Note: the PDK is modified. The flow below ran on ASAP7 with modified .lib files, in which the cells' delays, pin capacitances and power were randomly rescaled. The results are therefore not those of the original ASAP7. The other PDK files (.lef, .gds, wire RC) are unchanged.

--- config.mk ---
export PLATFORM = asap7
export DESIGN_NAME = sc_multipoint_ctrl
export DESIGN_NICKNAME = d
export VERILOG_FILES = /design/src/rtl/sc_multipoint_pkg.sv /design/src/rtl/sc_multipoint_ctrl_lane.sv /design/src/rtl/sc_multipoint_ctrl.sv
export SDC_FILE = /design/constraint.sdc
export NUM_CORES = 1
export LEC_CHECK = 0
export ABC_AREA = 1
export ABC_CLOCK_PERIOD_IN_PS = 410
export BUFFER_PORTS_ARGS = -buffer_cell BUFx2_ASAP7_75t_R
export CORE_ASPECT_RATIO = 0.75
export CORE_UTILIZATION = 55
export CORNER = TC
export DETAILED_ROUTE_END_ITERATION = 8
export PLACE_DENSITY = 0.85
export SLEW_MARGIN = 20
export SYNTH_ARGS = -nofsm -noshare
export SYNTH_HDL_FRONTEND = slang
export SYNTH_SLANG_ARGS = --single-unit
export TC_NLDM_LIB_FILES = /design/modified/asap7sc7p5t_AO_RVT_TT_nldm_211120.lib /design/modified/asap7sc7p5t_INVBUF_RVT_TT_nldm_220122.lib /design/modified/asap7sc7p5t_OA_RVT_TT_nldm_211120.lib /design/modified/asap7sc7p5t_SIMPLE_RVT_TT_nldm_211120.lib /design/modified/asap7sc7p5t_SEQ_RVT_TT_nldm_220123.lib
--- constraint.sdc ---
# times in ps, capacitances in fF
create_clock -name SC_MULTIPOINT_CTRL_CLOCK_50 -period 410 [get_ports SC_MULTIPOINT_CTRL_CLOCK_50]
set_clock_uncertainty 15 [all_clocks]
set_input_delay 123 -clock SC_MULTIPOINT_CTRL_CLOCK_50 [delete_from_list [all_inputs] [get_ports SC_MULTIPOINT_CTRL_CLOCK_50]]
set_output_delay 123 -clock SC_MULTIPOINT_CTRL_CLOCK_50 [all_outputs]
set_load 1 [all_outputs]
--- src/rtl/sc_multipoint_pkg.sv ---
// Shared types and helpers for the multi-player point controller.
package sc_multipoint_pkg;

    typedef enum logic [1:0] {
        ST_IDLE  = 2'b00,
        ST_LOAD  = 2'b01,
        ST_PLAY  = 2'b10,
        ST_PAUSE = 2'b11
    } state_t;

    localparam int DEF_WIDTH = 8;
    localparam int DEF_CNT_W = 8;

    // Widest lane the shift helper can handle; lanes pad their position up to this.
    localparam int MAX_WIDTH = 64;
    localparam int IDX_W     = $clog2(MAX_WIDTH);

    localparam logic DIR_LEFT  = 1'b1;   // toward MSB
    localparam logic DIR_RIGHT = 1'b0;   // toward LSB

    // One step of a one-hot position inside a lane whose top bit is msbIdx.
    // At an edge the position either holds (wrap=0) or jumps to the far edge (wrap=1).
    function automatic logic [MAX_WIDTH-1:0] onehot_shift(
        input logic [MAX_WIDTH-1:0] pos,
        input logic                 dir,
        input logic                 wrap,
        input logic [IDX_W-1:0]     msbIdx
    );
        logic [MAX_WIDTH-1:0] res;
        res = pos;
        if (dir == DIR_LEFT) begin
            if (pos[msbIdx]) begin
                if (wrap) begin
                    res    = '0;
                    res[0] = 1'b1;
                end
            end else begin
                res = pos << 1;
            end
        end else begin
            if (pos[0]) begin
                if (wrap) begin
                    res         = '0;
                    res[msbIdx] = 1'b1;
                end
            end else begin
                res = pos >> 1;
            end
        end
        return res;
    endfunction

endpackage

--- src/rtl/sc_multipoint_ctrl_lane.sv ---
// One player lane: button edge detect, auto-repeat, one-hot position, move counter, edge flag.
module sc_point_lane
    import sc_multipoint_pkg::*;
#(
    parameter int WIDTH         = DEF_WIDTH,
    parameter int INIT_POS      = 0,
    parameter int WRAP          = 0,
    parameter int REPEAT_CYCLES = 0,
    parameter int CNT_W         = DEF_CNT_W
) (
    input  logic             clk,
    input  logic             rstN,
    input  logic             isIdle,
    input  logic             isLoad,
    input  logic             isPlay,
    input  logic             startPress,
    input  logic             leftN,
    input  logic             rightN,
    output logic [WIDTH-1:0] pos,
    output logic [CNT_W-1:0] moves,
    output logic             edgeFlag
);

    localparam int RPT_W = (REPEAT_CYCLES > 1) ? $clog2(REPEAT_CYCLES) : 1;
    localparam logic [RPT_W-1:0] RPT_LAST = RPT_W'((REPEAT_CYCLES > 0) ? REPEAT_CYCLES - 1 : 0);
    localparam logic [IDX_W-1:0] MSB_IDX  = IDX_W'(WIDTH - 1);
    localparam logic [WIDTH-1:0] INIT_ONEHOT = WIDTH'(1) << INIT_POS;
    localparam logic             RPT_EN   = (REPEAT_CYCLES > 0);

    // Saturating +1 so the score display never rolls over to zero.
    function automatic logic [CNT_W-1:0] satInc(input logic [CNT_W-1:0] v);
        return (&v) ? v : v + CNT_W'(1);
    endfunction

    logic                 leftDly, rightDly;
    logic                 leftPress, rightPress, leftHeld, rightHeld;
    logic                 laneActive;
    logic [RPT_W-1:0]     rptCnt, rptCntNext;
    logic                 rptOn, rptOnNext;
    logic                 rptDir, rptDirNext;
    logic                 stepReq, stepDir;
    logic [MAX_WIDTH-1:0] posWide, shiftWide;
    logic [WIDTH-1:0]     nextPos;
    logic                 moved;

    assign edgeFlag = pos[0] | pos[WIDTH-1];

    // Decide whether this cycle issues a step (fresh press or repeat tick) and advance the repeat state.
    always_comb begin
        leftHeld   = ~leftN;
        rightHeld  = ~rightN;
        leftPress  = leftDly & leftHeld;
        rightPress = rightDly & rightHeld;
        laneActive = isPlay & ~startPress;
        stepReq    = 1'b0;
        stepDir    = DIR_RIGHT;
        rptCntNext = rptCnt;
        rptOnNext  = rptOn;
        rptDirNext = rptDir;
        if (!laneActive || (leftHeld && rightHeld)) begin
            rptCntNext = '0;
            rptOnNext  = 1'b0;
        end else if (leftPress || rightPress) begin
            stepReq    = 1'b1;
            stepDir    = leftPress ? DIR_LEFT : DIR_RIGHT;
            rptCntNext = '0;
            rptOnNext  = RPT_EN;
            rptDirNext = leftPress ? DIR_LEFT : DIR_RIGHT;
        end else if (rptOn && ((rptDir == DIR_LEFT) ? leftHeld : rightHeld)) begin
            if (rptCnt == RPT_LAST) begin
                stepReq    = 1'b1;
                stepDir    = rptDir;
                rptCntNext = '0;
            end else begin
                rptCntNext = rptCnt + RPT_W'(1);
            end
        end else begin
            rptCntNext = '0;
            rptOnNext  = 1'b0;
        end
    end

    // Compute the candidate position; a blocked edge move leaves it unchanged and is not counted.
    always_comb begin
        posWide              = '0;
        posWide[WIDTH-1:0]   = pos;
        shiftWide            = onehot_shift(posWide, stepDir, (WRAP != 0), MSB_IDX);
        nextPos              = shiftWide[WIDTH-1:0];
        moved                = stepReq && (shiftWide != posWide);
    end

    // Lane registers: edge-detect history, repeat state, position and move count.
    always_ff @(posedge clk or negedge rstN) begin
        if (!rstN) begin
            leftDly  <= 1'b1;
            rightDly <= 1'b1;
            rptCnt   <= '0;
            rptOn    <= 1'b0;
            rptDir   <= DIR_RIGHT;
            pos      <= '0;
            moves    <= '0;
        end else begin
            leftDly  <= leftN;
            rightDly <= rightN;
            rptCnt   <= rptCntNext;
            rptOn    <= rptOnNext;
            rptDir   <= rptDirNext;
            if (isIdle) begin
                pos <= '0;
            end else if (isLoad) begin
                pos   <= INIT_ONEHOT;
                moves <= '0;
            end else if (moved) begin
                pos   <= nextPos;
                moves <= satInc(moves);
            end
        end
    end

endmodule

--- src/rtl/sc_multipoint_ctrl.sv ---
// N-player position controller: start/pause FSM plus one lane per player.
module sc_multipoint_ctrl
    import sc_multipoint_pkg::*;
#(
    parameter int WIDTH         = DEF_WIDTH,
    parameter int PLAYERS       = 2,
    parameter int INIT_POS      = 0,
    parameter int WRAP          = 0,
    parameter int REPEAT_CYCLES = 0,
    parameter int CNT_W         = DEF_CNT_W
) (
    input  logic                       SC_MULTIPOINT_CTRL_CLOCK_50,
    input  logic                       SC_MULTIPOINT_CTRL_RESET_InLow,
    input  logic                       SC_MULTIPOINT_CTRL_start_InLow,
    input  logic [PLAYERS-1:0]         SC_MULTIPOINT_CTRL_left_InLow,
    input  logic [PLAYERS-1:0]         SC_MULTIPOINT_CTRL_right_InLow,
    output logic [PLAYERS*WIDTH-1:0]   SC_MULTIPOINT_CTRL_pos_OutBUS,
    output logic [PLAYERS-1:0]         SC_MULTIPOINT_CTRL_edge_OutBUS,
    output logic [PLAYERS*CNT_W-1:0]   SC_MULTIPOINT_CTRL_moves_OutBUS,
    output logic [1:0]                 SC_MULTIPOINT_CTRL_state_Out
);

    state_t state;
    logic   startDly;
    logic   startPress;

    assign startPress                   = startDly & ~SC_MULTIPOINT_CTRL_start_InLow;
    assign SC_MULTIPOINT_CTRL_state_Out = state;

    // Start edge detect and game FSM; only reset returns to IDLE.
    always_ff @(posedge SC_MULTIPOINT_CTRL_CLOCK_50 or negedge SC_MULTIPOINT_CTRL_RESET_InLow) begin
        if (!SC_MULTIPOINT_CTRL_RESET_InLow) begin
            state    <= ST_IDLE;
            startDly <= 1'b1;
        end else begin
            startDly <= SC_MULTIPOINT_CTRL_start_InLow;
            unique case (state)
                ST_IDLE:  if (startPress) state <= ST_LOAD;
                ST_LOAD:  state <= ST_PLAY;
                ST_PLAY:  if (startPress) state <= ST_PAUSE;
                ST_PAUSE: if (startPress) state <= ST_PLAY;
                default:  state <= ST_IDLE;
            endcase
        end
    end

    for (genvar p = 0; p < PLAYERS; p++) begin : gLane
        sc_point_lane #(
            .WIDTH         (WIDTH),
            .INIT_POS      (INIT_POS),
            .WRAP          (WRAP),
            .REPEAT_CYCLES (REPEAT_CYCLES),
            .CNT_W         (CNT_W)
        ) uLane (
            .clk        (SC_MULTIPOINT_CTRL_CLOCK_50),
            .rstN       (SC_MULTIPOINT_CTRL_RESET_InLow),
            .isIdle     (state == ST_IDLE),
            .isLoad     (state == ST_LOAD),
            .isPlay     (state == ST_PLAY),
            .startPress (startPress),
            .leftN      (SC_MULTIPOINT_CTRL_left_InLow[p]),
            .rightN     (SC_MULTIPOINT_CTRL_right_InLow[p]),
            .pos        (SC_MULTIPOINT_CTRL_pos_OutBUS[p*WIDTH +: WIDTH]),
            .moves      (SC_MULTIPOINT_CTRL_moves_OutBUS[p*CNT_W +: CNT_W]),
            .edgeFlag   (SC_MULTIPOINT_CTRL_edge_OutBUS[p])
        );
    end

endmodule
--- asap7_excerpts/config.mk ---
# From asap7/config.mk (excerpt)
# The design's config.mk overrides what is set with ?=.
export DONT_USE_CELLS          = *x1p*_ASAP7* *xp*_ASAP7*
export DONT_USE_CELLS          += SDF* ICG*
export IO_PLACER_H             ?= M4
export IO_PLACER_V             ?= M5
export PLACE_DENSITY ?= 0.60
export MIN_ROUTING_LAYER       ?= M2
export MIN_CLK_ROUTING_LAYER   ?= M4
export MAX_ROUTING_LAYER       ?= M7
--- asap7_excerpts/tech.lef ---
# From asap7/lef/asap7_tech_1x_201209.lef (excerpt)
LAYER M1
  TYPE ROUTING ;
  DIRECTION VERTICAL ;
  PITCH 0.036 ;
  WIDTH 0.018 ;
END M1
LAYER M2
  TYPE ROUTING ;
  DIRECTION HORIZONTAL ;
  WIDTH 0.018 ;
  PITCH 0.045 0.036 ;
END M2
LAYER M3
  TYPE ROUTING ;
  DIRECTION VERTICAL ;
  PITCH 0.036 ;
  WIDTH 0.018 ;
END M3
LAYER M4
  TYPE ROUTING ;
  DIRECTION HORIZONTAL ;
  PITCH 0.048 ;
  WIDTH 0.024 ;
END M4
LAYER M5
  TYPE ROUTING ;
  DIRECTION VERTICAL ;
  PITCH 0.048 ;
  WIDTH 0.024 ;
END M5
LAYER M6
  TYPE ROUTING ;
  DIRECTION HORIZONTAL ;
  PITCH 0.064 ;
  WIDTH 0.032 ;
END M6
LAYER M7
  TYPE ROUTING ;
  DIRECTION VERTICAL ;
  PITCH 0.064 ;
  WIDTH 0.032 ;
  TYPE ROUTING ;
  DIRECTION VERTICAL ;
END M7
# From asap7/lef/asap7sc7p5t_28_R_1x_220121a.lef (excerpt)
SITE asap7sc7p5t
  CLASS CORE ;
  SIZE 0.054 BY 0.270 ;
END asap7sc7p5t
--- asap7_excerpts/setRC.tcl ---
# From asap7/setRC.tcl (excerpt)
# kohm/um and fF/um, for estimates until the routed wires are extracted.
set_layer_rc -layer M2 -resistance 4.62311E-02 -capacitance 1.84542E-01
set_layer_rc -layer M3 -resistance 3.63251E-02 -capacitance 1.53955E-01
set_layer_rc -layer M4 -resistance 2.03083E-02 -capacitance 1.89434E-01
set_layer_rc -layer M5 -resistance 1.93005E-02 -capacitance 1.71593E-01
set_layer_rc -layer M6 -resistance 1.18619E-02 -capacitance 1.76146E-01
set_layer_rc -layer M7 -resistance 1.25311E-02 -capacitance 1.47030E-01
set_wire_rc -signal -resistance 3.23151E-02 -capacitance 1.73323E-01
set_wire_rc -clock -resistance 5.13971E-02 -capacitance 1.44549E-01
--- asap7_excerpts/modified/cells.lib ---
/* modified .lib (not the original values) */
/* Excerpt of the modified library that the flow read. It holds, for a selection of cell families,
   the type with the most instances after synthesis (run 1). It also covers part of the worst setup
   path after layout (run 1). Some of that path's arcs have their delay table, with only the index
   points near the path's slews and loads. Where several tables fit an arc's edges, the slowest sets
   its delay; tables that set no delay on this path are left out. The other tables are samples, cut
   to their first index points. Units and nominal conditions, the same in each file, are given once.
   Everything else is left out. */
/* /design/modified/asap7sc7p5t_AO_RVT_TT_nldm_211120.lib (modified) */
library (asap7sc7p5t_AO_RVT_TT_nldm_211120) {
  delay_model : table_lookup;
  capacitive_load_unit (1,ff);
  leakage_power_unit : "1pW";
  time_unit : "1ps";
  voltage_unit : "1V";
  nom_voltage : 0.7;
  lu_table_template (delay_template_7x7_x1) {
    variable_1 : input_net_transition;
    variable_2 : total_output_net_capacitance;
  }
  cell (AO21x1_ASAP7_75t_R) {
    area : 0.08748;
    leakage_power () {
      value : 88.5731;
    }
    pin (Y) {
      direction : output;
      function : "(A1 * A2) + (B)";
      timing () {
        related_pin : "A1";
        timing_sense : positive_unate;
        timing_type : combinational;
        cell_rise (delay_template_7x7_x1) {
          index_1 ("5, 10, 20");
          index_2 ("0.72, 1.44, 2.88");
          values ( \
            "23.055, 27.5802, 35.8028", \
            "24.587, 29.1099, 37.325", \
            "27.401, 31.9287, 40.1605" \
          );
        }
      }
    }
    pin (A1) {
      direction : input;
      capacitance : 0.650549;
      rise_capacitance : 0.650549;
      fall_capacitance : 0.64055;
    }
    pin (A2) {
      direction : input;
      capacitance : 0.666923;
      rise_capacitance : 0.666923;
      fall_capacitance : 0.666444;
    }
    pin (B) {
      direction : input;
      capacitance : 0.667762;
      rise_capacitance : 0.660477;
      fall_capacitance : 0.667762;
    }
  }
}
/* /design/modified/asap7sc7p5t_INVBUF_RVT_TT_nldm_220122.lib (modified) */
library (asap7sc7p5t_INVBUF_RVT_TT_nldm_211120) {
  lu_table_template (delay_template_7x7_x1) {
    variable_1 : input_net_transition;
    variable_2 : total_output_net_capacitance;
  }
  cell (BUFx2_ASAP7_75t_R) {
    area : 0.0729;
    leakage_power () {
      value : 151.433;
    }
    pin (Y) {
      direction : output;
      function : "A";
    }
    pin (A) {
      direction : input;
      capacitance : 0.438109;
      rise_capacitance : 0.438109;
      fall_capacitance : 0.438069;
    }
  }
  cell (BUFx3_ASAP7_75t_R) {
    area : 0.08748;
    pin (Y) {
      direction : output;
      function : "A";
      timing () {
        related_pin : "A";
        timing_sense : positive_unate;
        timing_type : combinational;
        cell_fall (delay_template_7x7_x1) {
          index_1 ("5, 10, 20, 40");
          index_2 ("5.76, 11.52, 23.04, 46.08");
          values ( \
            "17.1953, 22.2493, 31.8932, 50.9358", \
            "18.4859, 23.5571, 33.2071, 52.2618", \
            "21.2593, 26.2018, 35.843, 54.8775", \
            "26.1576, 31.2476, 40.7979, 59.8001" \
          );
        }
      }
    }
    pin (A) {
      direction : input;
      capacitance : 0.516264;
      rise_capacitance : 0.516264;
      fall_capacitance : 0.516244;
    }
  }
  cell (INVx1_ASAP7_75t_R) {
    area : 0.04374;
    leakage_power () {
      value : 54.7399;
    }
    pin (Y) {
      direction : output;
      function : "!A";
      timing () {
        related_pin : "A";
        timing_sense : negative_unate;
        timing_type : combinational;
        cell_fall (delay_template_7x7_x1) {
          index_1 ("5, 10, 20, 40");
          index_2 ("0.72, 1.44");
          values ( \
            "5.16445, 7.22075", \
            "6.6332, 8.73726", \
            "8.69125, 11.5019", \
            "11.4113, 15.3274" \
          );
        }
      }
    }
    pin (A) {
      direction : input;
      capacitance : 0.607529;
      rise_capacitance : 0.607529;
      fall_capacitance : 0.607254;
    }
  }
}
/* /design/modified/asap7sc7p5t_OA_RVT_TT_nldm_211120.lib (modified) */
library (asap7sc7p5t_OA_RVT_TT_nldm_211120) {
  lu_table_template (delay_template_7x7_x1) {
    variable_1 : input_net_transition;
    variable_2 : total_output_net_capacitance;
  }
  power_lut_template (power_template_7x7_x1) {
    variable_1 : input_transition_time;
    variable_2 : total_output_net_capacitance;
  }
  cell (OAI21x1_ASAP7_75t_R) {
    area : 0.11664;
    leakage_power () {
      value : 169.503;
    }
    pin (Y) {
      direction : output;
      function : "(!A1 * !A2) + (!B)";
      timing () {
        related_pin : "B";
        timing_sense : negative_unate;
        timing_type : combinational;
        when : "(!A1 * A2)";
        cell_rise (delay_template_7x7_x1) {
          index_1 ("10, 20");
          index_2 ("0.72, 1.44");
          values ( \
            "6.69023, 8.11833", \
            "8.85315, 10.8033" \
          );
        }
      }
      internal_power () {
        related_pin : "B";
        when : "(!A1 * A2)";
        rise_power (power_template_7x7_x1) {
          index_1 ("5, 10, 20");
          index_2 ("0.72, 1.44");
          values ( \
            "0.503224, 0.508629", \
            "0.488566, 0.498354", \
            "0.482196, 0.485057" \
          );
        }
      }
    }
    pin (A1) {
      direction : input;
      capacitance : 0.901044;
      rise_capacitance : 0.901044;
      fall_capacitance : 0.888611;
    }
    pin (A2) {
      direction : input;
      capacitance : 0.771523;
      rise_capacitance : 0.771523;
      fall_capacitance : 0.771462;
    }
    pin (B) {
      direction : input;
      capacitance : 1.01306;
      rise_capacitance : 1.01133;
      fall_capacitance : 1.01306;
    }
  }
}
/* /design/modified/asap7sc7p5t_SIMPLE_RVT_TT_nldm_211120.lib (modified) */
library (asap7sc7p5t_SIMPLE_RVT_TT_nldm_211120) {
  lu_table_template (delay_template_7x7_x1) {
    variable_1 : input_net_transition;
    variable_2 : total_output_net_capacitance;
  }
  power_lut_template (power_template_7x7_x1) {
    variable_1 : input_transition_time;
    variable_2 : total_output_net_capacitance;
  }
  cell (AND2x2_ASAP7_75t_R) {
    area : 0.08748;
    leakage_power () {
      value : 208.203;
    }
    pin (Y) {
      direction : output;
      function : "(A * B)";
      timing () {
        related_pin : "B";
        timing_sense : positive_unate;
        timing_type : combinational;
        cell_fall (delay_template_7x7_x1) {
          index_1 ("10, 20, 40, 80");
          index_2 ("1.44, 2.88");
          values ( \
            "15.7304, 18.0952", \
            "18.5231, 20.8726", \
            "23.4328, 25.8638", \
            "30.348, 32.9379" \
          );
        }
      }
    }
    pin (A) {
      direction : input;
      capacitance : 0.531659;
      rise_capacitance : 0.531659;
      fall_capacitance : 0.517113;
    }
    pin (B) {
      direction : input;
      capacitance : 0.578954;
      rise_capacitance : 0.578627;
      fall_capacitance : 0.578954;
    }
  }
  cell (NAND2x1_ASAP7_75t_R) {
    area : 0.08748;
    leakage_power () {
      value : 144.152;
    }
    pin (Y) {
      direction : output;
      function : "(!A) + (!B)";
      timing () {
        related_pin : "A";
        timing_sense : negative_unate;
        timing_type : combinational;
        cell_rise (delay_template_7x7_x1) {
          index_1 ("5, 10, 20");
          index_2 ("0.72, 1.44, 2.88");
          values ( \
            "14.7355, 18.9446, 27.1544", \
            "17.1713, 21.5187, 29.701", \
            "22.366, 26.6314, 34.9151" \
          );
        }
      }
    }
    pin (A) {
      direction : input;
      capacitance : 0.792146;
      rise_capacitance : 0.792146;
      fall_capacitance : 0.763177;
    }
    pin (B) {
      direction : input;
      capacitance : 0.792265;
      rise_capacitance : 0.791074;
      fall_capacitance : 0.792265;
    }
  }
  cell (NOR2x1_ASAP7_75t_R) {
    area : 0.08748;
    leakage_power () {
      value : 117.35;
    }
    pin (Y) {
      direction : output;
      function : "(!A * !B)";
      internal_power () {
        related_pin : "B";
        rise_power (power_template_7x7_x1) {
          index_1 ("5, 10, 20");
          index_2 ("0.72, 1.44, 2.88");
          values ( \
            "0.378614, 0.386035, 0.391367", \
            "0.366611, 0.378028, 0.381196", \
            "0.358369, 0.364453, 0.371213" \
          );
        }
      }
    }
    pin (A) {
      direction : input;
      capacitance : 0.871183;
      rise_capacitance : 0.838456;
      fall_capacitance : 0.871183;
    }
    pin (B) {
      direction : input;
      capacitance : 0.884947;
      rise_capacitance : 0.884947;
      fall_capacitance : 0.882798;
    }
  }
  cell (NOR2x2_ASAP7_75t_R) {
    area : 0.1458;
    pin (Y) {
      direction : output;
      function : "(!A * !B)";
      timing () {
        related_pin : "B";
        timing_sense : negative_unate;
        timing_type : combinational;
        cell_rise (delay_template_7x7_x1) {
          index_1 ("10, 20");
          index_2 ("1.44, 2.88, 5.76, 11.52");
          values ( \
            "9.79205, 12.7447, 18.4631, 29.6315", \
            "12.3039, 15.8499, 21.5698, 32.8258" \
          );
        }
      }
    }
    pin (A) {
      direction : input;
      capacitance : 1.67979;
      rise_capacitance : 1.6205;
      fall_capacitance : 1.67979;
    }
    pin (B) {
      direction : input;
      capacitance : 1.78422;
      rise_capacitance : 1.78422;
      fall_capacitance : 1.77786;
    }
  }
  cell (OR2x2_ASAP7_75t_R) {
    area : 0.08748;
    pin (Y) {
      direction : output;
      function : "(A) + (B)";
      timing () {
        related_pin : "A";
        timing_sense : positive_unate;
        timing_type : combinational;
        cell_rise (delay_template_7x7_x1) {
          index_1 ("10, 20");
          index_2 ("1.44, 2.88");
          values ( \
            "15.7636, 18.4002", \
            "18.3828, 20.9853" \
          );
        }
      }
    }
    pin (A) {
      direction : input;
      capacitance : 0.471247;
      rise_capacitance : 0.460776;
      fall_capacitance : 0.471247;
    }
    pin (B) {
      direction : input;
      capacitance : 0.484311;
      rise_capacitance : 0.484311;
      fall_capacitance : 0.48319;
    }
  }
  cell (OR3x1_ASAP7_75t_R) {
    area : 0.08748;
    leakage_power () {
      value : 132.374;
    }
    pin (Y) {
      direction : output;
      function : "(A) + (B) + (C)";
    }
    pin (A) {
      direction : input;
      capacitance : 0.550103;
      rise_capacitance : 0.550103;
      fall_capacitance : 0.548153;
    }
    pin (B) {
      direction : input;
      capacitance : 0.514348;
      rise_capacitance : 0.503821;
      fall_capacitance : 0.514348;
    }
    pin (C) {
      direction : input;
      capacitance : 0.514614;
      rise_capacitance : 0.503105;
      fall_capacitance : 0.514614;
    }
  }
  cell (TIEHIx1_ASAP7_75t_R) {
    area : 0.04374;
    leakage_power () {
      value : 1.11358;
    }
    pin (H) {
      direction : output;
      function : "1";
    }
  }
  cell (XOR2x2_ASAP7_75t_R) {
    area : 0.16038;
    leakage_power () {
      value : 315.869;
    }
    pin (Y) {
      direction : output;
      function : "(A * !B) + (!A * B)";
      timing () {
        related_pin : "A";
        timing_sense : positive_unate;
        timing_type : combinational;
        when : "!B";
        cell_rise (delay_template_7x7_x1) {
          index_1 ("5, 10");
          index_2 ("1.44, 2.88, 5.76");
          values ( \
            "18.1419, 21.2187, 26.4918", \
            "19.0919, 22.1666, 27.4396" \
          );
        }
      }
    }
    pin (A) {
      direction : input;
      capacitance : 0.948462;
      rise_capacitance : 0.864321;
      fall_capacitance : 0.948462;
    }
    pin (B) {
      direction : input;
      capacitance : 1.00119;
      rise_capacitance : 1.00119;
      fall_capacitance : 0.993267;
    }
  }
}
/* /design/modified/asap7sc7p5t_SEQ_RVT_TT_nldm_220123.lib (modified) */
library (asap7sc7p5t_SEQ_RVT_TT_nldm_220123) {
  lu_table_template (delay_template_7x7) {
    variable_1 : input_net_transition;
    variable_2 : total_output_net_capacitance;
  }
  power_lut_template (passive_power_template_7x1) {
    variable_1 : input_transition_time;
  }
  cell (DFFASRHQNx1_ASAP7_75t_R) {
    area : 0.37908;
    leakage_power () {
      value : 288.555;
    }
    pin (QN) {
      direction : output;
      function : "IQN";
      timing () {
        related_pin : "CLK";
        timing_sense : non_unate;
        timing_type : rising_edge;
        cell_rise (delay_template_7x7) {
          index_1 ("10, 20, 40");
          index_2 ("1.44, 2.88, 5.76, 11.52");
          values ( \
            "64.5971, 74.0707, 89.7306, 116.68", \
            "68.3408, 77.8042, 93.4587, 120.431", \
            "74.516, 83.9915, 99.6504, 126.596" \
          );
        }
      }
    }
    pin (CLK) {
      direction : input;
      capacitance : 0.398093;
      rise_capacitance : 0.398093;
      fall_capacitance : 0.396543;
      internal_power () {
        when : "(!D * !RESETN * !SETN * !QN)";
        rise_power (passive_power_template_7x1) {
          index_1 ("5, 10, 20");
          values ( \
            "0.333767, 0.330135, 0.324035" \
          );
        }
      }
    }
    pin (D) {
      direction : input;
      capacitance : 0.483044;
      rise_capacitance : 0.483044;
      fall_capacitance : 0.480529;
    }
    pin (RESETN) {
      direction : input;
      capacitance : 0.636219;
      rise_capacitance : 0.636219;
      fall_capacitance : 0.634099;
    }
    pin (SETN) {
      direction : input;
      capacitance : 0.928327;
      rise_capacitance : 0.926426;
      fall_capacitance : 0.928327;
    }
    ff (IQN,IQNN) {
      clear : "!SETN";
      clocked_on : "CLK";
      next_state : "!D";
      preset : "!RESETN";
    }
  }
}
# results with the modified .lib
---- Word-level counts from Yosys, hierarchy flattened ----
Cells that the tools add are included.
storage, ports and cells
  logic and storage cells ................. 128
  memories kept ........................... 0
  bits in writable memories ............... 0
  bits of input ports ..................... 7
  bits in read-only memories .............. 0
  register bits ........................... 45
  bits in latches ......................... 0
  output and inout bits ................... 36
cells by class
  div/mod/pow operators ................... 0
  multiply operators ...................... 0
  add/sub/neg operators ................... 4
  reduce and logical (&&, ||, !) cells .... 23
  equality and inequality tests ........... 12
  multiplexer cells ....................... 56
  bitwise operators ....................... 17
  shift-type cells ........................ 0
  order comparisons ....................... 0
operator list
  kind                                           count
  2-to-1 mux 64 bit                              2
  2-to-1 mux 8 bit                               16
  != test 64 x 8 -> 1 bit                        2
  2-to-1 mux 1 bit                               34
  adder 8 x 1 -> 8 bit, second input constant    2
  AND reduction 8 bit                            2
  inverter 1 bit                                 9
  AND reduction 3 bit                            3
  != test 2 x 1 -> 1 bit, second input constant  4
  one-hot mux 2 bit (4 select lines)             1
  bitwise AND 1 bit                              6
  logical AND 1 bit                              6
  2-to-1 mux 2 bit                               3
  != test 3 x 1 -> 1 bit, second input constant  2
  nonzero test 3 bit                             2
  == test 2 bit, second input constant           2
  logical OR 1 bit                               4
  AND reduction 2 bit                            2
  nonzero test 2 bit                             2
  adder 1 bit, second input constant             2
  == test 2 x 1 -> 1 bit, second input constant  1
  zero test 2 bit                                1
  != test 2 bit, second input constant           1
  OR 1 bit                                       2
  zero test 1 bit                                1

---- Depth between registers and ports, before layout ----
Gate-level depths: netlist (run 1).
  depth after elaboration ................. 13
  gate-level depth with buffers ........... 15

---- Cells and area by module ----
From an unflattened synthesis (run 1), not the netlist that was laid out.
second synthesis, totals
  cells, all modules ...................... 470
  area, all modules ....................... 56.483 sq um
by module, submodules not included
  module              instances  area each (sq um)  cells each
  sc_point_lane       2          27.177             228
  sc_multipoint_ctrl  1          2.129              14

---- Worst setup path before layout (run 1) ----
OpenSTA, ideal clock, no wires.
  path kind ............................... input to register
  start ................................... input SC_MULTIPOINT_CTRL_left_InLow[0]
  end ..................................... register gLane[0].uLane.moves[1]
  setup slack ............................. 24.6 ps
  arrival ................................. 340.5 ps
  stages on the path ...................... 12
  cells stage by stage .................... NOR2x1 > AND4x2 > BUFx12f > OAI22x1 > XOR2x2 > OAI21x1 > OR2x2 > OAI21x1 > INVx2 > OAI21x1 > INVx3 > OAI21x1
between the ends
  cells in the longest elaborated chain, start to end .. 11
RTL lines
  element                            line                            text
  start: declaration                 sc_multipoint_ctrl.sv:15        input logic [PLAYERS-1:0] SC_MULTIPOINT_CTRL_left_InLow,
  inverter 1 bit (*)                 sc_multipoint_ctrl_lane.sv:50   leftHeld = ~leftN;
  2-to-1 mux 1 bit                   sc_multipoint_ctrl_lane.sv:69   end else if (rptOn && ((rptDir == DIR_LEFT) ? leftHeld : rightHeld)) begin
  logical AND 1 bit                  sc_multipoint_ctrl_lane.sv:69
  2-to-1 mux 1 bit                   sc_multipoint_ctrl_lane.sv:69
  2-to-1 mux 1 bit                   sc_multipoint_ctrl_lane.sv:63   end else if (leftPress || rightPress) begin
  2-to-1 mux 1 bit                   sc_multipoint_ctrl_lane.sv:60   if (!laneActive || (leftHeld && rightHeld)) begin
  2-to-1 mux 64 bit                  sc_multipoint_pkg.sv:31         if (dir == DIR_LEFT) begin
  != test 64 x 8 -> 1 bit            sc_multipoint_ctrl_lane.sv:89   moved = stepReq && (shiftWide != posWide);
  logical AND 1 bit (*)              sc_multipoint_ctrl_lane.sv:89
  nonzero test 2 bit (no line) (*)   n/a
  AND reduction 3 bit (no line) (*)  n/a
  end signal: assignment             sc_multipoint_ctrl_lane.sv:115  moves <= satInc(moves);
  end: declaration                   sc_multipoint_ctrl_lane.sv:20   output logic [CNT_W-1:0] moves,
Every way passes the cells marked *; elsewhere a longest branch is shown, timed or not.
A chain may end at the register's enable or synchronous reset.

---- Worst setup path after layout (run 1) ----
  start ................................... register state[0], in the netlist SC_MULTIPOINT_CTRL_state_Out[0]
  end ..................................... register gLane[0].uLane.moves[1]
between the ends
  cells in the longest elaborated chain, start to end .. 10
RTL lines
  element                        line                           text
  start: declaration             sc_multipoint_ctrl.sv:23       state_t state;
  start signal: assignment       sc_multipoint_ctrl.sv:33       state <= ST_IDLE;
  start signal: assignment       sc_multipoint_ctrl.sv:38       ST_IDLE: if (startPress) state <= ST_LOAD;
  start signal: assignment       sc_multipoint_ctrl.sv:39       ST_LOAD: state <= ST_PLAY;
  == test 2 bit                  sc_multipoint_ctrl.sv:59       .isPlay (state == ST_PLAY),
  bitwise AND 1 bit              sc_multipoint_ctrl_lane.sv:54  laneActive = isPlay & ~startPress;
  zero test 1 bit                sc_multipoint_ctrl_lane.sv:60
  logical OR 1 bit               sc_multipoint_ctrl_lane.sv:60
  2-to-1 mux 1 bit               sc_multipoint_ctrl_lane.sv:60
  2-to-1 mux 64 bit              sc_multipoint_pkg.sv:31
  != test 64 x 8 -> 1 bit        sc_multipoint_ctrl_lane.sv:89
  logical AND 1 bit              sc_multipoint_ctrl_lane.sv:89
  nonzero test 2 bit (no line)   n/a
  AND reduction 3 bit (no line)  n/a
Several ways; a longest one is shown, not always the timed one.

---- The excerpt's cells in the synthesized netlist (run 1) ----
instances and area
  library cell                   count  area of all instances (sq um)
  OAI21x1                        76     8.865
  INVx1                          51     2.231
  NOR2x1                         46     4.024
  DFFASRHQNx1                    39     14.784
  AND2x2                         37     3.237
  AO21x1                         19     1.662
  OR3x1                          19     1.662
  BUFx2                          17     1.239
  NAND2x1                        14     1.225
  XOR2x2                         12     1.925
  OR2x2                          10     0.875
  BUFx3                          7      0.612
  NOR2x2                         2      0.292
  TIEHIx1                        1      0.044
  types not in the excerpt (13)  57     5.730
  all cells                      407    48.406

---- Worst setup path after layout (run 1), arc by arc ----
Loads are pin plus wire capacitance. Wire resistance can move a delay away from a plain table lookup.
start of the path
  path kind ............................... register to register
  launch clock arrival .................... 41.3 ps
arcs
  library cell  pins       edges         wire delay to the input (ps)  input transition (ps)  load capacitance (fF)  arc delay (ps)  arrival at the output (ps)
  DFFASRHQNx1   CLK -> QN  rise -> rise  0.0                           18.1                   4.86                   87.6            129.0
  INVx4         A -> Y     rise -> fall  0.4                           64.5                   3.26                   13.5            142.8
  NOR2x2        B -> Y     fall -> rise  0.2                           16.0                   3.47                   15.7            158.7
  AND4x2        A -> Y     rise -> rise  0.3                           23.9                   8.77                   42.3            201.3
  INVx4         A -> Y     rise -> fall  1.6                           39.4                   7.93                   16.6            219.5
  AND2x2        B -> Y     fall -> fall  1.4                           21.2                   1.85                   19.4            240.3
  OAI21x1       A2 -> Y    fall -> rise  0.1                           8.8                    0.78                   10.2            250.6
  INVx1         A -> Y     rise -> fall  0.1                           12.8                   1.02                   8.2             258.8
  OAI21x1       A1 -> Y    fall -> rise  0.1                           8.9                    1.64                   13.3            272.2
  OR2x2         A -> Y     rise -> rise  0.1                           19.0                   1.03                   17.3            289.7
  OAI21x1       A2 -> Y    rise -> fall  0.1                           7.2                    2.05                   10.8            300.6
  BUFx3         A -> Y     fall -> fall  0.2                           19.4                   11.68                  25.3            326.1
  NOR2x1        B -> Y     fall -> rise  1.7                           25.5                   2.33                   20.7            348.5
  OAI21x1       B -> Y     rise -> fall  0.3                           32.9                   1.20                   14.8            363.5
  OAI21x1       B -> Y     fall -> rise  0.1                           16.0                   0.56                   7.6             371.2
end of the path
  arrival ................................. 371.2 ps
  required time ........................... 418.1 ps
  setup slack ............................. 46.9 ps

# results with the modified .lib
==> Flow_metrics.wiki, run 1 <==
{| class="wikitable"
! Metric !! Value
|-
| GR Util M2 || between 20% and 30%
|-
| Largest net degree at the start of global routing || 40
|-
| Synth warnings || 1
|-
| Worst skew pair latency || between 40 and 50 ps
|-
| Number of vias per cell || 6.543
|-
| Die Outline Area || 129.9 µm²
|-
| Dominant cell type by count on the critical path || OAI21x1
|-
| Synthesized-area fraction occupied by adder cells || 0%
|-
| Number of nets with antenna violations after detailed routing || 0
|-
| Via Count || 3540
|-
| Clock tree from TritonCTS || built
|-
| Type of the worst setup path || flop to flop
|-
| Xor/xnor cell area share of the yosys netlist || 4.699%
|-
| Area of the core region || 84.56 µm²
|-
| Startpoint types || flop
|-
| Cell area power density || 16660 nW/µm²
|-
| Area of placed instances || 53.81 µm²
|-
| Final Setup Violations || 0
|-
| HP Class || flop to flop
|-
| Leakage power || about 52 nW
|-
| Iteration count of the initial detailed-routing pass || 3
|-
| Top-Level Pins || 43
|-
| Hold path startpoint || gLane[1].uLane.moves[3]$_DFFE_PN0P_
|-
| Number of buffers added by the clock tree synthesis step || 5
|-
| Setup slack after placement || 1.369 ps
|-
| Finished Layout Cells || 541
|-
| Crit-path leading delay family || simple AND/OR/NAND/NOR gates
|-
| Largest cells by area after synthesis || DFFASRHQNx1, OAI21x1, NOR2x1
|-
| Avg Cell Area, Syn || 0.1189 µm²
|-
| Data required time at the worst endpoint || 418 ps
|-
| GR Overflow Total || 0
|-
| Row count || 29
|-
| All-layer global routing usage || 8.627%
|-
| Simple-gate portion of the synthesized area || 27.14%
|-
| Detailed-route wire length || between 800 and 900 µm
|-
| Worst reg2reg endpoint || gLane[0].uLane.moves[1]$_DFFE_PN0P_
|-
| Worst endpoint data arrival time || roughly 370 ps
|-
| Area added between synthesis and finish || 12.83%
|-
| Y dimension of the die || about 10 µm
|-
| Levels on crit path || 14
|-
| Number of nets in the finished design || 489
|-
| Library cell occupying the most area in the post-synthesis netlist || DFFASRHQNx1
|-
| Max stage delay cell, worst path || DFFASRHQNx1
|-
| M4 track utilization from global routing || 2.584%
|-
| Compound-gate portion of the synthesized area || roughly a quarter
|-
| Hold-fix buffers, CTS || 0
|-
| Finished Cell Area || 54.62 µm²
|-
| Half-perimeter wire length of the detailed placement result || 693.1 µm
|-
| Post-layout util || 64.59%
|-
| Cell depth of the worst flop-to-flop path || 14
|-
| Vias in the first global route || 3293
|-
| Main combinational cell family by area after synthesis || simple AND/OR/NAND/NOR gates
|-
| Clock transition at the registers of the reported paths || 18 ps
|-
| Share of the cycle needed by the critical path after routing || between 80% and 90%
|-
| PostCTS Resize Cnt || 0
|-
| CP Launch Point || SC_MULTIPOINT_CTRL_state_Out[0]$_DFFE_PN0P_
|-
| Number of I/O port buffers || 42
|-
| Highest net fanout along the worst path || 14
|-
| Combined area of all synthesized cells || roughly 48 µm²
|-
| Share of synthesized flip-flops with an asynchronous set or reset || 100.0%
|-
| Final Hold Fails || 0
|-
| Minimum hold slack || 42.73 ps
|-
| Number of standard cells after synthesis || approximately 400
|-
| Power consumption || 0.9101 mW
|-
| Worst setup endpoint || gLane[0].uLane.moves[1]$_DFFE_PN0P_
|-
| Sink count of the clock tree || 39
|-
| Part of the Yosys area used for sequential elements || between 30% and 40%
|-
| Fraction of M3 tracks used by global routing || between 10% and 20%
|-
| Global-route wire length before repair || 1.470 mm
|-
| Global placement routability congestion || 0.5590
|-
| DRT iter0 DRCs || 68
|-
| Max-slew violation count || 0
|-
| Flop-to-flop setup slack || 47 ps
|-
| Initial standard-cell utilization of the core || a little under three fifths
|-
| Count of cell types in the netlist || 27
|-
| Setup repair after global routing missed its margin || no
|-
| Share of cells above drive strength 1 || approximately a third
|-
| #FFs+latches synth || 39
|-
| Wire length per cell || 1.628 µm
|-
| Post-placement cell count || between 500 and 600
|-
| CP Buf/Inv Count || 4
|-
| IR Drop Worst-Case VDD || roughly 0.0065 V
|-
| Setup tns final || 0 ps
|-
| Count of antenna diodes in the layout || 0
|-
| Width of the die || 12.83 µm
|-
| Largest stage delay on the critical path || 88 ps
|-
| Maximum operating frequency || 2.754 GHz
|-
| Post-CTS Setup Repair Bufs || 0
|-
| Root buf cell || BUFx4
|-
| Post-layout worst setup margin || 46.87 ps
|-
| Most common flop cell mapped by yosys || DFFASRHQNx1
|-
| Endpoint kind of the worst setup timing path || flop
|-
| Most utilized layer in the global route result || M2
|-
| Buffer depth of the longest clock path || 2
|-
| Outcome || finished, final reports clean
|-
| CTS H-Tree Depth || 2
|-
| Top cell type's share of synthesized area || 30.54%
|-
| Critical register-to-register path startpoint || SC_MULTIPOINT_CTRL_state_Out[0]$_DFFE_PN0P_
|-
| Post-layout min period || ~360 ps
|-
| Max capacitance violation total || 0
|-
| Count leader, synth || OAI21x1
|-
| Cell-by-cell trace of the critical path || INVx4 -> NOR2x2 -> AND4x2 -> INVx4 -> AND2x2 -> OAI21x1 -> INVx1 -> OAI21x1 -> OR2x2 -> OAI21x1 -> BUFx3 -> NOR2x1 -> OAI21x1 -> OAI21x1
|-
| Drc violations || 0
|-
| Pin slew with the least headroom to its limit || 126.5 ps
|-
| Max-Slew Margin vs Limit || 60.46%
|-
| Most instantiated cells after synthesis || OAI21x1, INVx1, NOR2x1, DFFASRHQNx1, AND2x2
|}
## cell families after synthesis
kind of cell | count (synthesis)
compound gates | 109
xor+xnor | 14
buf+inv | 97
flops | 39
other cells | 1
simple gates | 147
## layout by cell type, fill, tap and decap left out, types with 2 or more instances in the layout
master | netlist | layout
BUFx4 | 0 | 5
INVx3 | 1 | 2
AO21x1 | 19 | 19
INVx4 | 3 | 3
NAND2x2 | 2 | 2
NOR2x1 | 46 | 46
BUFx3 | 7 | 14
INVx1 | 51 | 51
XOR2x1 | 2 | 2
OR2x2 | 10 | 10
OAI22x1 | 9 | 9
OA21x2 | 5 | 5
OAI21x1 | 76 | 76
AND2x2 | 37 | 37
TIEHIx1 | 1 | 39
DFFASRHQNx1 | 39 | 39
XOR2x2 | 12 | 12
OR3x1 | 19 | 19
BUFx2 | 17 | 42
NOR2x2 | 2 | 2
AND3x1 | 15 | 15
INVx2 | 15 | 15
NAND2x1 | 14 | 14
## cell type report
| class | instances | area, µm² |
|---|---|---|
| fillers | 452 | 29.95 |
| inverters | 70 | 3.441 |
| flip-flops and latches | 39 | 14.78 |
| clock buffers | 6 | 0.6269 |
| well taps | 58 | 1.691 |
| clock inverters | 2 | 0.1750 |
| repair buffers | 57 | 4.432 |
| tie cells | 39 | 1.706 |
| multi-input cells | 270 | 27.76 |
## metal layers
layer,part of all wire (%),routed length [µm],vias up
M7,0,0,-
M6,0,0,0
M5,2.7,24,0
M4,11,94,32
M3,47,418,194
M2,39,344,1927
M1,-,-,1387
## worst reg2reg max path, delay by kind of cell (launching register included)
kind / cells / stage delay [ps]
DFF: 1 / 88
AOI/OAI and AO/OA: 5 / 57
buffers and inverters: 4 / 66
and+or+nand+nor: 5 / 119
## power breakdown
group          switching [mW]  total (mW)  internal, mW  leakage, nW
logic                   0.268       0.591         0.323         44.3
registers              0.0537       0.242         0.189         6.35
clock network          0.0369      0.0767        0.0398         1.03
## flip-flops by register name, summed over array words and instances (netlist names)
| signal | flops |
|---|---|
| startDly | 1 |
| SC_MULTIPOINT_CTRL_state_Out | 2 |
| gLane.uLane.leftDly | 2 |
| gLane.uLane.moves | 16 |
| gLane.uLane.rightDly | 2 |
| gLane.uLane.pos | 16 |
## worst min-delay path by stage
stage | cells past startpoint | slack [ps] | endpoint
6_report | 1 | 43 | gLane[1].uLane.moves[3]$_DFFE_PN0P_
5_1_grt | 1 | 44 | gLane[0].uLane.moves[7]$_DFFE_PN0P_
4_1_cts | 1 | 43 | gLane[1].uLane.moves[3]$_DFFE_PN0P_
3_5_place_dp | 1 | 44 | gLane[1].uLane.moves[3]$_DFFE_PN0P_
3_3_place_gp | 1 | 43 | gLane[0].uLane.moves[7]$_DFFE_PN0P_
2_1_floorplan | 1 | 41 | gLane[1].uLane.moves[3]$_DFFE_PN0P_
(Power assumes the default switching activity.)
==> run 2, diff against run 1 <==
Settings changed: CELL_PAD_IN_SITES_DETAIL_PLACEMENT set to 1, CELL_PAD_IN_SITES_GLOBAL_PLACEMENT set to 1, CORE_UTILIZATION 55 to 47, PLACE_DENSITY 0.85 to 0.91, TNS_END_PERCENT set to 30.
# results with the modified .lib
==> run 2 against run 1 <==
Compared with the run above:
- first-iteration DRC count is 10% higher
- register-to-register slack lost 7 ps
- largest power group unchanged
- sequential power grew 2%
- clock power rose by 30%
- routed wire length up 14%
- sequential cell count is the same
- critical endpoint is now gLane[0].uLane.moves[2]$_DFFE_PN0P_
- worst setup slack lost 6.9 ps
- largest cell class unchanged
- global-route usage rose by 0.12 points
==> Flow_metrics.wiki, run 2 (synthesis gave the netlist of run 1 again) <==
{| class="wikitable"
! Metric !! Value
|-
| CP Buf/Inv Count || 4 (unchanged)
|-
| Area of placed instances || 54.14 µm² (+0.60%)
|-
| Power consumption || 0.9375 mW (+3.0%)
|-
| HP Class || flop to flop
|-
| Iteration count of the initial detailed-routing pass || 3 (unchanged)
|-
| Die Outline Area || 148.0 µm² (+14%)
|-
| IR Drop Worst-Case VDD || 0.003525 V (-46%)
|-
| Largest stage delay on the critical path || 89 ps (about the same)
|-
| Row count || 32 (+10%)
|-
| Root buf cell || BUFx4
|-
| Clock tree from TritonCTS || built
|-
| Wire length per cell || 1.839 µm (+13%)
|-
| Max-Slew Margin vs Limit || 53.50% (-7.0 points)
|-
| Setup tns final || 0 ps (unchanged)
|-
| Max capacitance violation total || 0 (unchanged)
|-
| Via Count || 3626 (+2.4%)
|-
| Worst endpoint data arrival time || 377 ps (+5 ps)
|-
| Setup repair after global routing missed its margin || no
|-
| Highest net fanout along the worst path || 14 (unchanged)
|-
| PostCTS Resize Cnt || 0 (unchanged)
|-
| Number of vias per cell || 6.629 (+1.3%)
|-
| Share of cells above drive strength 1 || 31.68% (unchanged)
|-
| Cell area power density || 17000 nW/µm² (+2.0%)
|-
| Crit-path leading delay family || simple AND/OR/NAND/NOR gates
|-
| Buffer depth of the longest clock path || 2 (unchanged)
|-
| All-layer global routing usage || 8.742% (+0.12 points)
|-
| Y dimension of the die || 10.79 µm (+6.6%)
|-
| Pin slew with the least headroom to its limit || 148.8 ps (+22.27 ps)
|-
| Worst skew pair latency || 42 ps (about the same)
|-
| Post-CTS Setup Repair Bufs || 0 (unchanged)
|-
| Clock transition at the registers of the reported paths || 17 ps (about the same)
|-
| Top-Level Pins || 43 (unchanged)
|-
| Final Hold Fails || 0 (unchanged)
|-
| Dominant cell type by count on the critical path || OAI21x1
|-
| Area added between synthesis and finish || 13.94%
|-
| Finished Cell Area || 55.16 µm² (+0.99%)
|-
| Commonest cells after routing, fill and taps aside || OAI21x1, INVx1, NOR2x1
|-
| Half-perimeter wire length of the detailed placement result || 797.5 µm (+15%)
|-
| Sink count of the clock tree || 39 (unchanged)
|-
| Maximum operating frequency || 2.703 GHz (-1.9%)
|-
| Drc violations || 0 (unchanged)
|-
| CTS H-Tree Depth || 2 (unchanged)
|-
| Endpoint kind of the worst setup timing path || flop
|-
| Number of nets with antenna violations after detailed routing || 0 (unchanged)
|-
| Global placement routability congestion || 0.5610 (+0.36%)
|-
| Cell-by-cell trace of the critical path || INVx4 -> NOR2x2 -> AND4x2 -> INVx4 -> AND2x2 -> OAI21x1 -> INVx1 -> OAI21x1 -> OR2x2 -> OAI21x1 -> BUFx3 -> NOR2x1 -> OAI21x1 -> OAI21x1
|-
| Max-slew violation count || 0 (unchanged)
|-
| DRT iter0 DRCs || 75 (+10%)
|-
| Outcome || finished, final reports clean
|-
| Post-layout util || 54.73% (-9.9 points)
|-
| Data required time at the worst endpoint || 417 ps (-2 ps)
|-
| Number of buffers added by the clock tree synthesis step || 5 (unchanged)
|-
| Largest registers || gLane.uLane.moves: 16 flops, gLane.uLane.pos: 16 flops
|-
| Number of nets in the finished design || 490 (+0.20%)
|-
| Leading cell type in the layout, fill and taps excluded || OAI21x1
|-
| Final Setup Violations || 0 (unchanged)
|-
| Type of the worst setup path || flop to flop
|-
| Area of the core region || 100.8 µm² (+19%)
|-
| Share of the cycle needed by the critical path after routing || 90.24% (+1.7 points)
|-
| Max stage delay cell, worst path || DFFASRHQNx1
|-
| Largest net degree at the start of global routing || 40 (unchanged)
|-
| Count of antenna diodes in the layout || 0 (unchanged)
|-
| Post-layout min period || 370.0 ps (+6.862 ps)
|-
| Width of the die || 13.72 µm (+6.9%)
|-
| Initial standard-cell utilization of the core || 48.03% (-9.2 points)
|-
| Vias in the first global route || 3449 (+4.7%)
|-
| GR Overflow Total || 0 (unchanged)
|-
| Global-route wire length before repair || 1.679 mm (+14%)
|-
| Startpoint types || flop
|-
| Leakage power || 52.65 nW (+1.8%)
|-
| Number of I/O port buffers || 42 (unchanged)
|-
| Hold-fix buffers, CTS || 0 (unchanged)
|-
| Detailed-route wire length || 1.006 mm (+14%)
|}
## run 2: cell types whose count changed in the layout (fill, tap and decap cells not counted)
cell,previous run,this run
BUFx4f,1,0
BUFx6f,1,2
BUFx24,0,1
INVx5,1,0
## run 2: area by class of cell
cell class,instances,area [µm²]
Tap cell,64,1.866
Sequential cell,39,14.78
Inverter,70,3.441
Timing Repair Buffer,58,4.578
Tie cell,39,1.706
Clock inverter,1,0.07290
Clock buffer,6,0.9477
Multi-Input combinational cell,270,27.76
Fill cell,769,45.62
## run 2: worst register-to-register path, stage by stage, from the launching register on
cell	delay (ps)
DFFASRHQNx1	89
INVx4	15
NOR2x2	16
AND4x2	47
INVx4	21
AND2x2	20
OAI21x1	10
INVx1	8
OAI21x1	13
OR2x2	17
OAI21x1	11
BUFx3	25
NOR2x1	24
OAI21x1	14
OAI21x1	7
## run 2: through the flow
step                cells  worst slack (ps)  hold slack, ps
detailed placement    540            -1.315           43.43
finish                547             40.00           43.53
floorplan             445             24.61           40.98
global route          547             28.43           44.49
global placement      540             7.457           43.09
CTS                   547             44.94           43.03
## run 2: final timing paths
path | startpoint | endpoint | slack (ps) | cells past startpoint
max | SC_MULTIPOINT_CTRL_state_Out[0]$_DFFE_PN0P_ | gLane[0].uLane.moves[2]$_DFFE_PN0P_ | 40 | 14
min | gLane[1].uLane.moves[3]$_DFFE_PN0P_ | gLane[1].uLane.moves[3]$_DFFE_PN0P_ | 44 | 1
max reg2reg | SC_MULTIPOINT_CTRL_state_Out[0]$_DFFE_PN0P_ | gLane[0].uLane.moves[2]$_DFFE_PN0P_ | 40 | 14
min reg2reg | gLane[1].uLane.moves[3]$_DFFE_PN0P_ | gLane[1].uLane.moves[3]$_DFFE_PN0P_ | 44 | 1
max in group asynchronous | SC_MULTIPOINT_CTRL_RESET_InLow | gLane[1].uLane.rightDly$_DFF_PN1_ | 234 | 1
min in group asynchronous | SC_MULTIPOINT_CTRL_RESET_InLow | gLane[0].uLane.pos[7]$_DFFE_PN0P_ | 69 | 1
## run 2: metal layers
metal / up-vias / routed length (µm) / GRT usage (%)
M1: 1387 / - / -
M7: - / 0 / 0
M6: 0 / 0 / 0
M2: 2030 / 400 / 20.18
M5: 0 / 22 / 1.616
M4: 31 / 79 / 2.003
M3: 178 / 503 / 18.42
## run 2: report_power, final
part | switching (mW) | total (mW) | leakage (nW) | internal, mW
Combinational | 0.269 | 0.591 | 44.8 | 0.322
Sequential | 0.0582 | 0.247 | 6.35 | 0.189
Clock | 0.0359 | 0.0999 | 1.54 | 0.0640
Total | 0.363 | 0.937 | 52.6 | 0.574
==> run 3, diff against run 2 <==
--- a/config.mk
+++ b/config.mk
@@ -17,2 +17,3 @@
 export PLACE_DENSITY = 0.91
+export SETUP_SLACK_MARGIN = 40.0
 export SLEW_MARGIN = 20
==> constraint.sdc (replaced) <==
# times in ps, capacitances in fF
create_clock -name SC_MULTIPOINT_CTRL_CLOCK_50 -period 410 [get_ports SC_MULTIPOINT_CTRL_CLOCK_50]
set_clock_uncertainty 15 [all_clocks]
set_input_delay 20.5 -clock SC_MULTIPOINT_CTRL_CLOCK_50 [delete_from_list [all_inputs] [get_ports SC_MULTIPOINT_CTRL_CLOCK_50]]
set_output_delay 20.5 -clock SC_MULTIPOINT_CTRL_CLOCK_50 [all_outputs]
set_load 1 [all_outputs]
# results with the modified .lib
==> run 3 against run 2 <==
Compared with the run above:
- the run now ends with negative hold slack unresolved
- sequential share of layout area down 1.2 points
- sequential cell count unchanged
- register-to-register slack improved by 5 ps
- first-iteration DRC count shrank 9.3%
- routed wire length increased by 8.7%
==> Flow_metrics.wiki, run 3 (synthesis gave the netlist of run 1 again) <==
{| class="wikitable"
! Metric !! Value
|-
| Area of the core region || 100.8 µm² (unchanged)
|-
| Flop-to-flop setup slack || 45 ps (+5 ps)
|-
| Type of the worst setup path || flop to flop
|-
| Violations in the final reports || negative hold slack
|-
| Number of nets with antenna violations after detailed routing || 0 (unchanged)
|-
| Clock transition at the registers of the reported paths || 19 ps (+2 ps)
|-
| Startpoint types || flop
|-
| Global-route wire length before repair || 1.745 mm (+3.9%)
|-
| Y dimension of the die || 10.79 µm (unchanged)
|-
| Setup repair after global routing missed its margin || yes
|-
| All-layer global routing usage || 9.115% (+0.37 points)
|-
| Global placement routability congestion || 0.5592 (-0.32%)
|-
| Endpoint kind of the worst setup timing path || flop
|-
| Clock power share || 13.5% (+2.8 points)
|-
| Fraction of power consumed by sequential logic || 24.6% (-1.7 points)
|-
| Highest net fanout along the worst path || 16 (+2)
|-
| Iteration count of the initial detailed-routing pass || 2 (-1)
|-
| Post-layout worst setup margin || 45.12 ps (+5.114 ps)
|-
| Post-layout min period || 364.9 ps (-5.114 ps)
|-
| Largest registers || gLane.uLane.moves: 16 flops, gLane.uLane.pos: 16 flops
|-
| Sink count of the clock tree || 39 (unchanged)
|-
| Number of buffers added by the clock tree synthesis step || 5 (unchanged)
|-
| Switching part of the total power || 37.74% (-0.98 points)
|-
| Max-Slew Margin vs Limit || 64.71% (+11 points)
|-
| Power dissipated by switching net loads || 0.3751 mW (+3.3%)
|-
| HP Class || primary input to flop
|-
| Share of cells above drive strength 1 || 35.92% (+4.2 points)
|-
| Row count || 32 (unchanged)
|-
| Setup tns final || 0 ps (unchanged)
|-
| Half-perimeter wire length of the detailed placement result || 763.8 µm (-4.2%)
|-
| Dominant cell type by count on the critical path || OAI21x1
|-
| Cell-by-cell trace of the critical path || BUFx3 -> INVx4 -> NOR2x2 -> AND4x1 -> BUFx3 -> INVx4 -> AND2x2 -> OAI21x1 -> INVx1 -> OAI21x1 -> OR2x2 -> OAI21x1 -> OAI21x1 -> NOR2x1 -> NOR2x1
|-
| Drc violations || 0 (unchanged)
|-
| Leading cell type in the layout, fill and taps excluded || OAI21x1
|-
| Final Setup Violations || 0 (unchanged)
|-
| IR Drop Worst-Case VDD || 0.003583 V (+1.6%)
|-
| Vias in the first global route || 3671 (+6.4%)
|-
| Detailed-route wire length || 1.094 mm (+8.7%)
|-
| Pin slew with the least headroom to its limit || 112.9 ps (-35.88 ps)
|-
| Outcome || complete, but fails checks
|-
| Setup slack after placement || 27.06 ps (+28.38 ps)
|-
| Leakage power || 55.93 nW (+6.2%)
|-
| Count of antenna diodes in the layout || 0 (unchanged)
|-
| Die Outline Area || 148.0 µm² (unchanged)
|-
| Clock tree from TritonCTS || built
|-
| Cell area power density || 17190 nW/µm² (+1.1%)
|-
| Largest stage delay on the critical path || 61 ps (-28 ps)
|-
| Root buf cell || BUFx4
|-
| Combinational group share of total power || 61.9% (-1.1 points)
|-
| Data required time at the worst endpoint || 418 ps (+2 ps)
|-
| Max-slew violation count || 0 (unchanged)
|-
| End point of the worst hold path || gLane[1].uLane.leftDly$_DFF_PN1_
|-
| DRT iter0 DRCs || 68 (-9.3%)
|-
| Critical register-to-register path startpoint || SC_MULTIPOINT_CTRL_state_Out[0]$_DFFE_PN0P_
|-
| GR Overflow Total || 0 (unchanged)
|-
| Top-Level Pins || 43 (unchanged)
|-
| Hold path startpoint || SC_MULTIPOINT_CTRL_left_InLow[1]
|-
| CTS H-Tree Depth || 2 (unchanged)
|-
| Initial standard-cell utilization of the core || 48.03% (unchanged)
|-
| Number of vias per cell || 6.667 (+0.57%)
|-
| Post-placement cell count || 534 (-1.1%)
|-
| Largest net degree at the start of global routing || 35 (-13%)
|-
| Share of the cycle needed by the critical path after routing || 89.00% (-1.2 points)
|-
| Finished Layout Cells || 579 (+5.9%)
|-
| Max capacitance violation total || 0 (unchanged)
|-
| Worst skew pair latency || 42 ps (about the same)
|-
| Number of cells on the worst hold path || 4 (+3)
|-
| Buffer depth of the longest clock path || 2 (unchanged)
|-
| Worst endpoint data arrival time || 373 ps (-4 ps)
|-
| PostCTS Resize Cnt || 0 (unchanged)
|-
| Minimum hold slack || -0.7158 ps (-44.24 ps)
|-
| Number of I/O port buffers || 42 (unchanged)
|-
| Cell depth of the worst flop-to-flop path || 15 (+1)
|-
| Maximum operating frequency || 2.741 GHz (+1.4%)
|-
| Commonest cells after routing, fill and taps aside || OAI21x1, BUFx2, INVx1
|-
| Via Count || 3860 (+6.5%)
|-
| Area added between synthesis and finish || 19.43%
|-
| P_int || 0.6187 mW (+7.7%)
|-
| Width of the die || 13.72 µm (unchanged)
|-
| Wire length per cell || 1.889 µm (+2.7%)
|-
| Final Hold Fails || 1 (+1)
|-
| Number of nets in the finished design || 521 (+6.3%)
|-
| Worst reg2reg endpoint || gLane[1].uLane.moves[1]$_DFFE_PN0P_
|-
| Max stage delay cell, worst path || DFFASRHQNx1
|-
| Post-layout util || 57.36% (+2.6 points)
|}
-- run 3: changes by cell type in the layout (fill, tap and decap cells not counted), sizes merged --
cell,previous run,this run
BUF,64,96
-- run 3: layout make-up --
class	instances	area [µm²]
clock buffers	7	1.385
clock inverters	1	0.05832
fillers	790	42.97
inverters	70	3.441
multi-input cells	270	27.76
flip-flops and latches	39	14.78
well taps	64	1.866
tie cells	39	1.706
repair buffers	89	6.809
-- run 3: stage by stage --
| step | power [mW] | hold slack (ps) | cell area (µm²) |
|---|---|---|---|
| 3_5_place_dp | 0.8401 | 8.548 | 53.49 |
| 4_1_cts | 0.9810 | 0.01692 | 56.93 |
| 5_1_grt | 1.030 | 0.3697 | 57.81 |
| 3_3_place_gp | 0.8269 | 7.976 | 53.49 |
| 2_1_floorplan | 0.7584 | -24.10 | 50.07 |
| 6_report | 0.9939 | -0.7158 | 57.81 |
-- run 3: timing repair --
item	4_1_cts	5_1_grt
hold buffers	25	0
hold endpoints to repair	43	0
endpoints found under the setup margin	14	4
pin swaps	0	1
setup buffers	2	10
-- run 3: metal layers --
| metal | routed length, µm | vias up | GRT usage (%) |
|---|---|---|---|
| M3 | 563 | 210 | 19.70 |
| M4 | 103 | 36 | 2.583 |
| M6 | 0 | 0 | 0 |
| M1 | - | 1449 | - |
| M5 | 26 | 0 | 1.734 |
| M2 | 399 | 2165 | 20.03 |
| M7 | 0 | - | 0 |
-- run 3: how the worst max path moves through the flow --
stage	from	to	depth (start not counted)
floorplan	SC_MULTIPOINT_CTRL_state_Out[0]$_DFFE_PN0P_	gLane[0].uLane.moves[1]$_DFFE_PN0P_	13
CTS	gLane[1].uLane.pos[7]$_DFFE_PN0P_	gLane[1].uLane.moves[1]$_DFFE_PN0P_	12
global placement	SC_MULTIPOINT_CTRL_state_Out[0]$_DFFE_PN0P_	gLane[0].uLane.moves[1]$_DFFE_PN0P_	14
detailed placement	SC_MULTIPOINT_CTRL_state_Out[0]$_DFFE_PN0P_	gLane[0].uLane.moves[1]$_DFFE_PN0P_	14
global route	SC_MULTIPOINT_CTRL_state_Out[0]$_DFFE_PN0P_	gLane[1].uLane.moves[1]$_DFFE_PN0P_	15
finish	SC_MULTIPOINT_CTRL_state_Out[0]$_DFFE_PN0P_	gLane[1].uLane.moves[1]$_DFFE_PN0P_	15
-- run 3: worst max-delay path, delay by kind of cell, from the launching register on --
kind                   cells  cell delay, ps
AO/OA/AOI/OAI              4              81
AND/OR/NAND/NOR            6             104
flip-flops                 1              61
buffers and inverters      5              77
-- run 3: power by group through the flow --
| stage | Combinational (mW) | Clock, mW | Sequential, mW |
|---|---|---|---|
| 5_1_grt | 0.644 | 0.137 | 0.248 |
| 4_1_cts | 0.601 | 0.134 | 0.246 |
| 3_5_place_dp | 0.589 | 0 | 0.251 |
| 3_3_place_gp | 0.578 | 0 | 0.248 |
| 6_report | 0.616 | 0.134 | 0.244 |
| 2_1_floorplan | 0.543 | 0 | 0.216 |
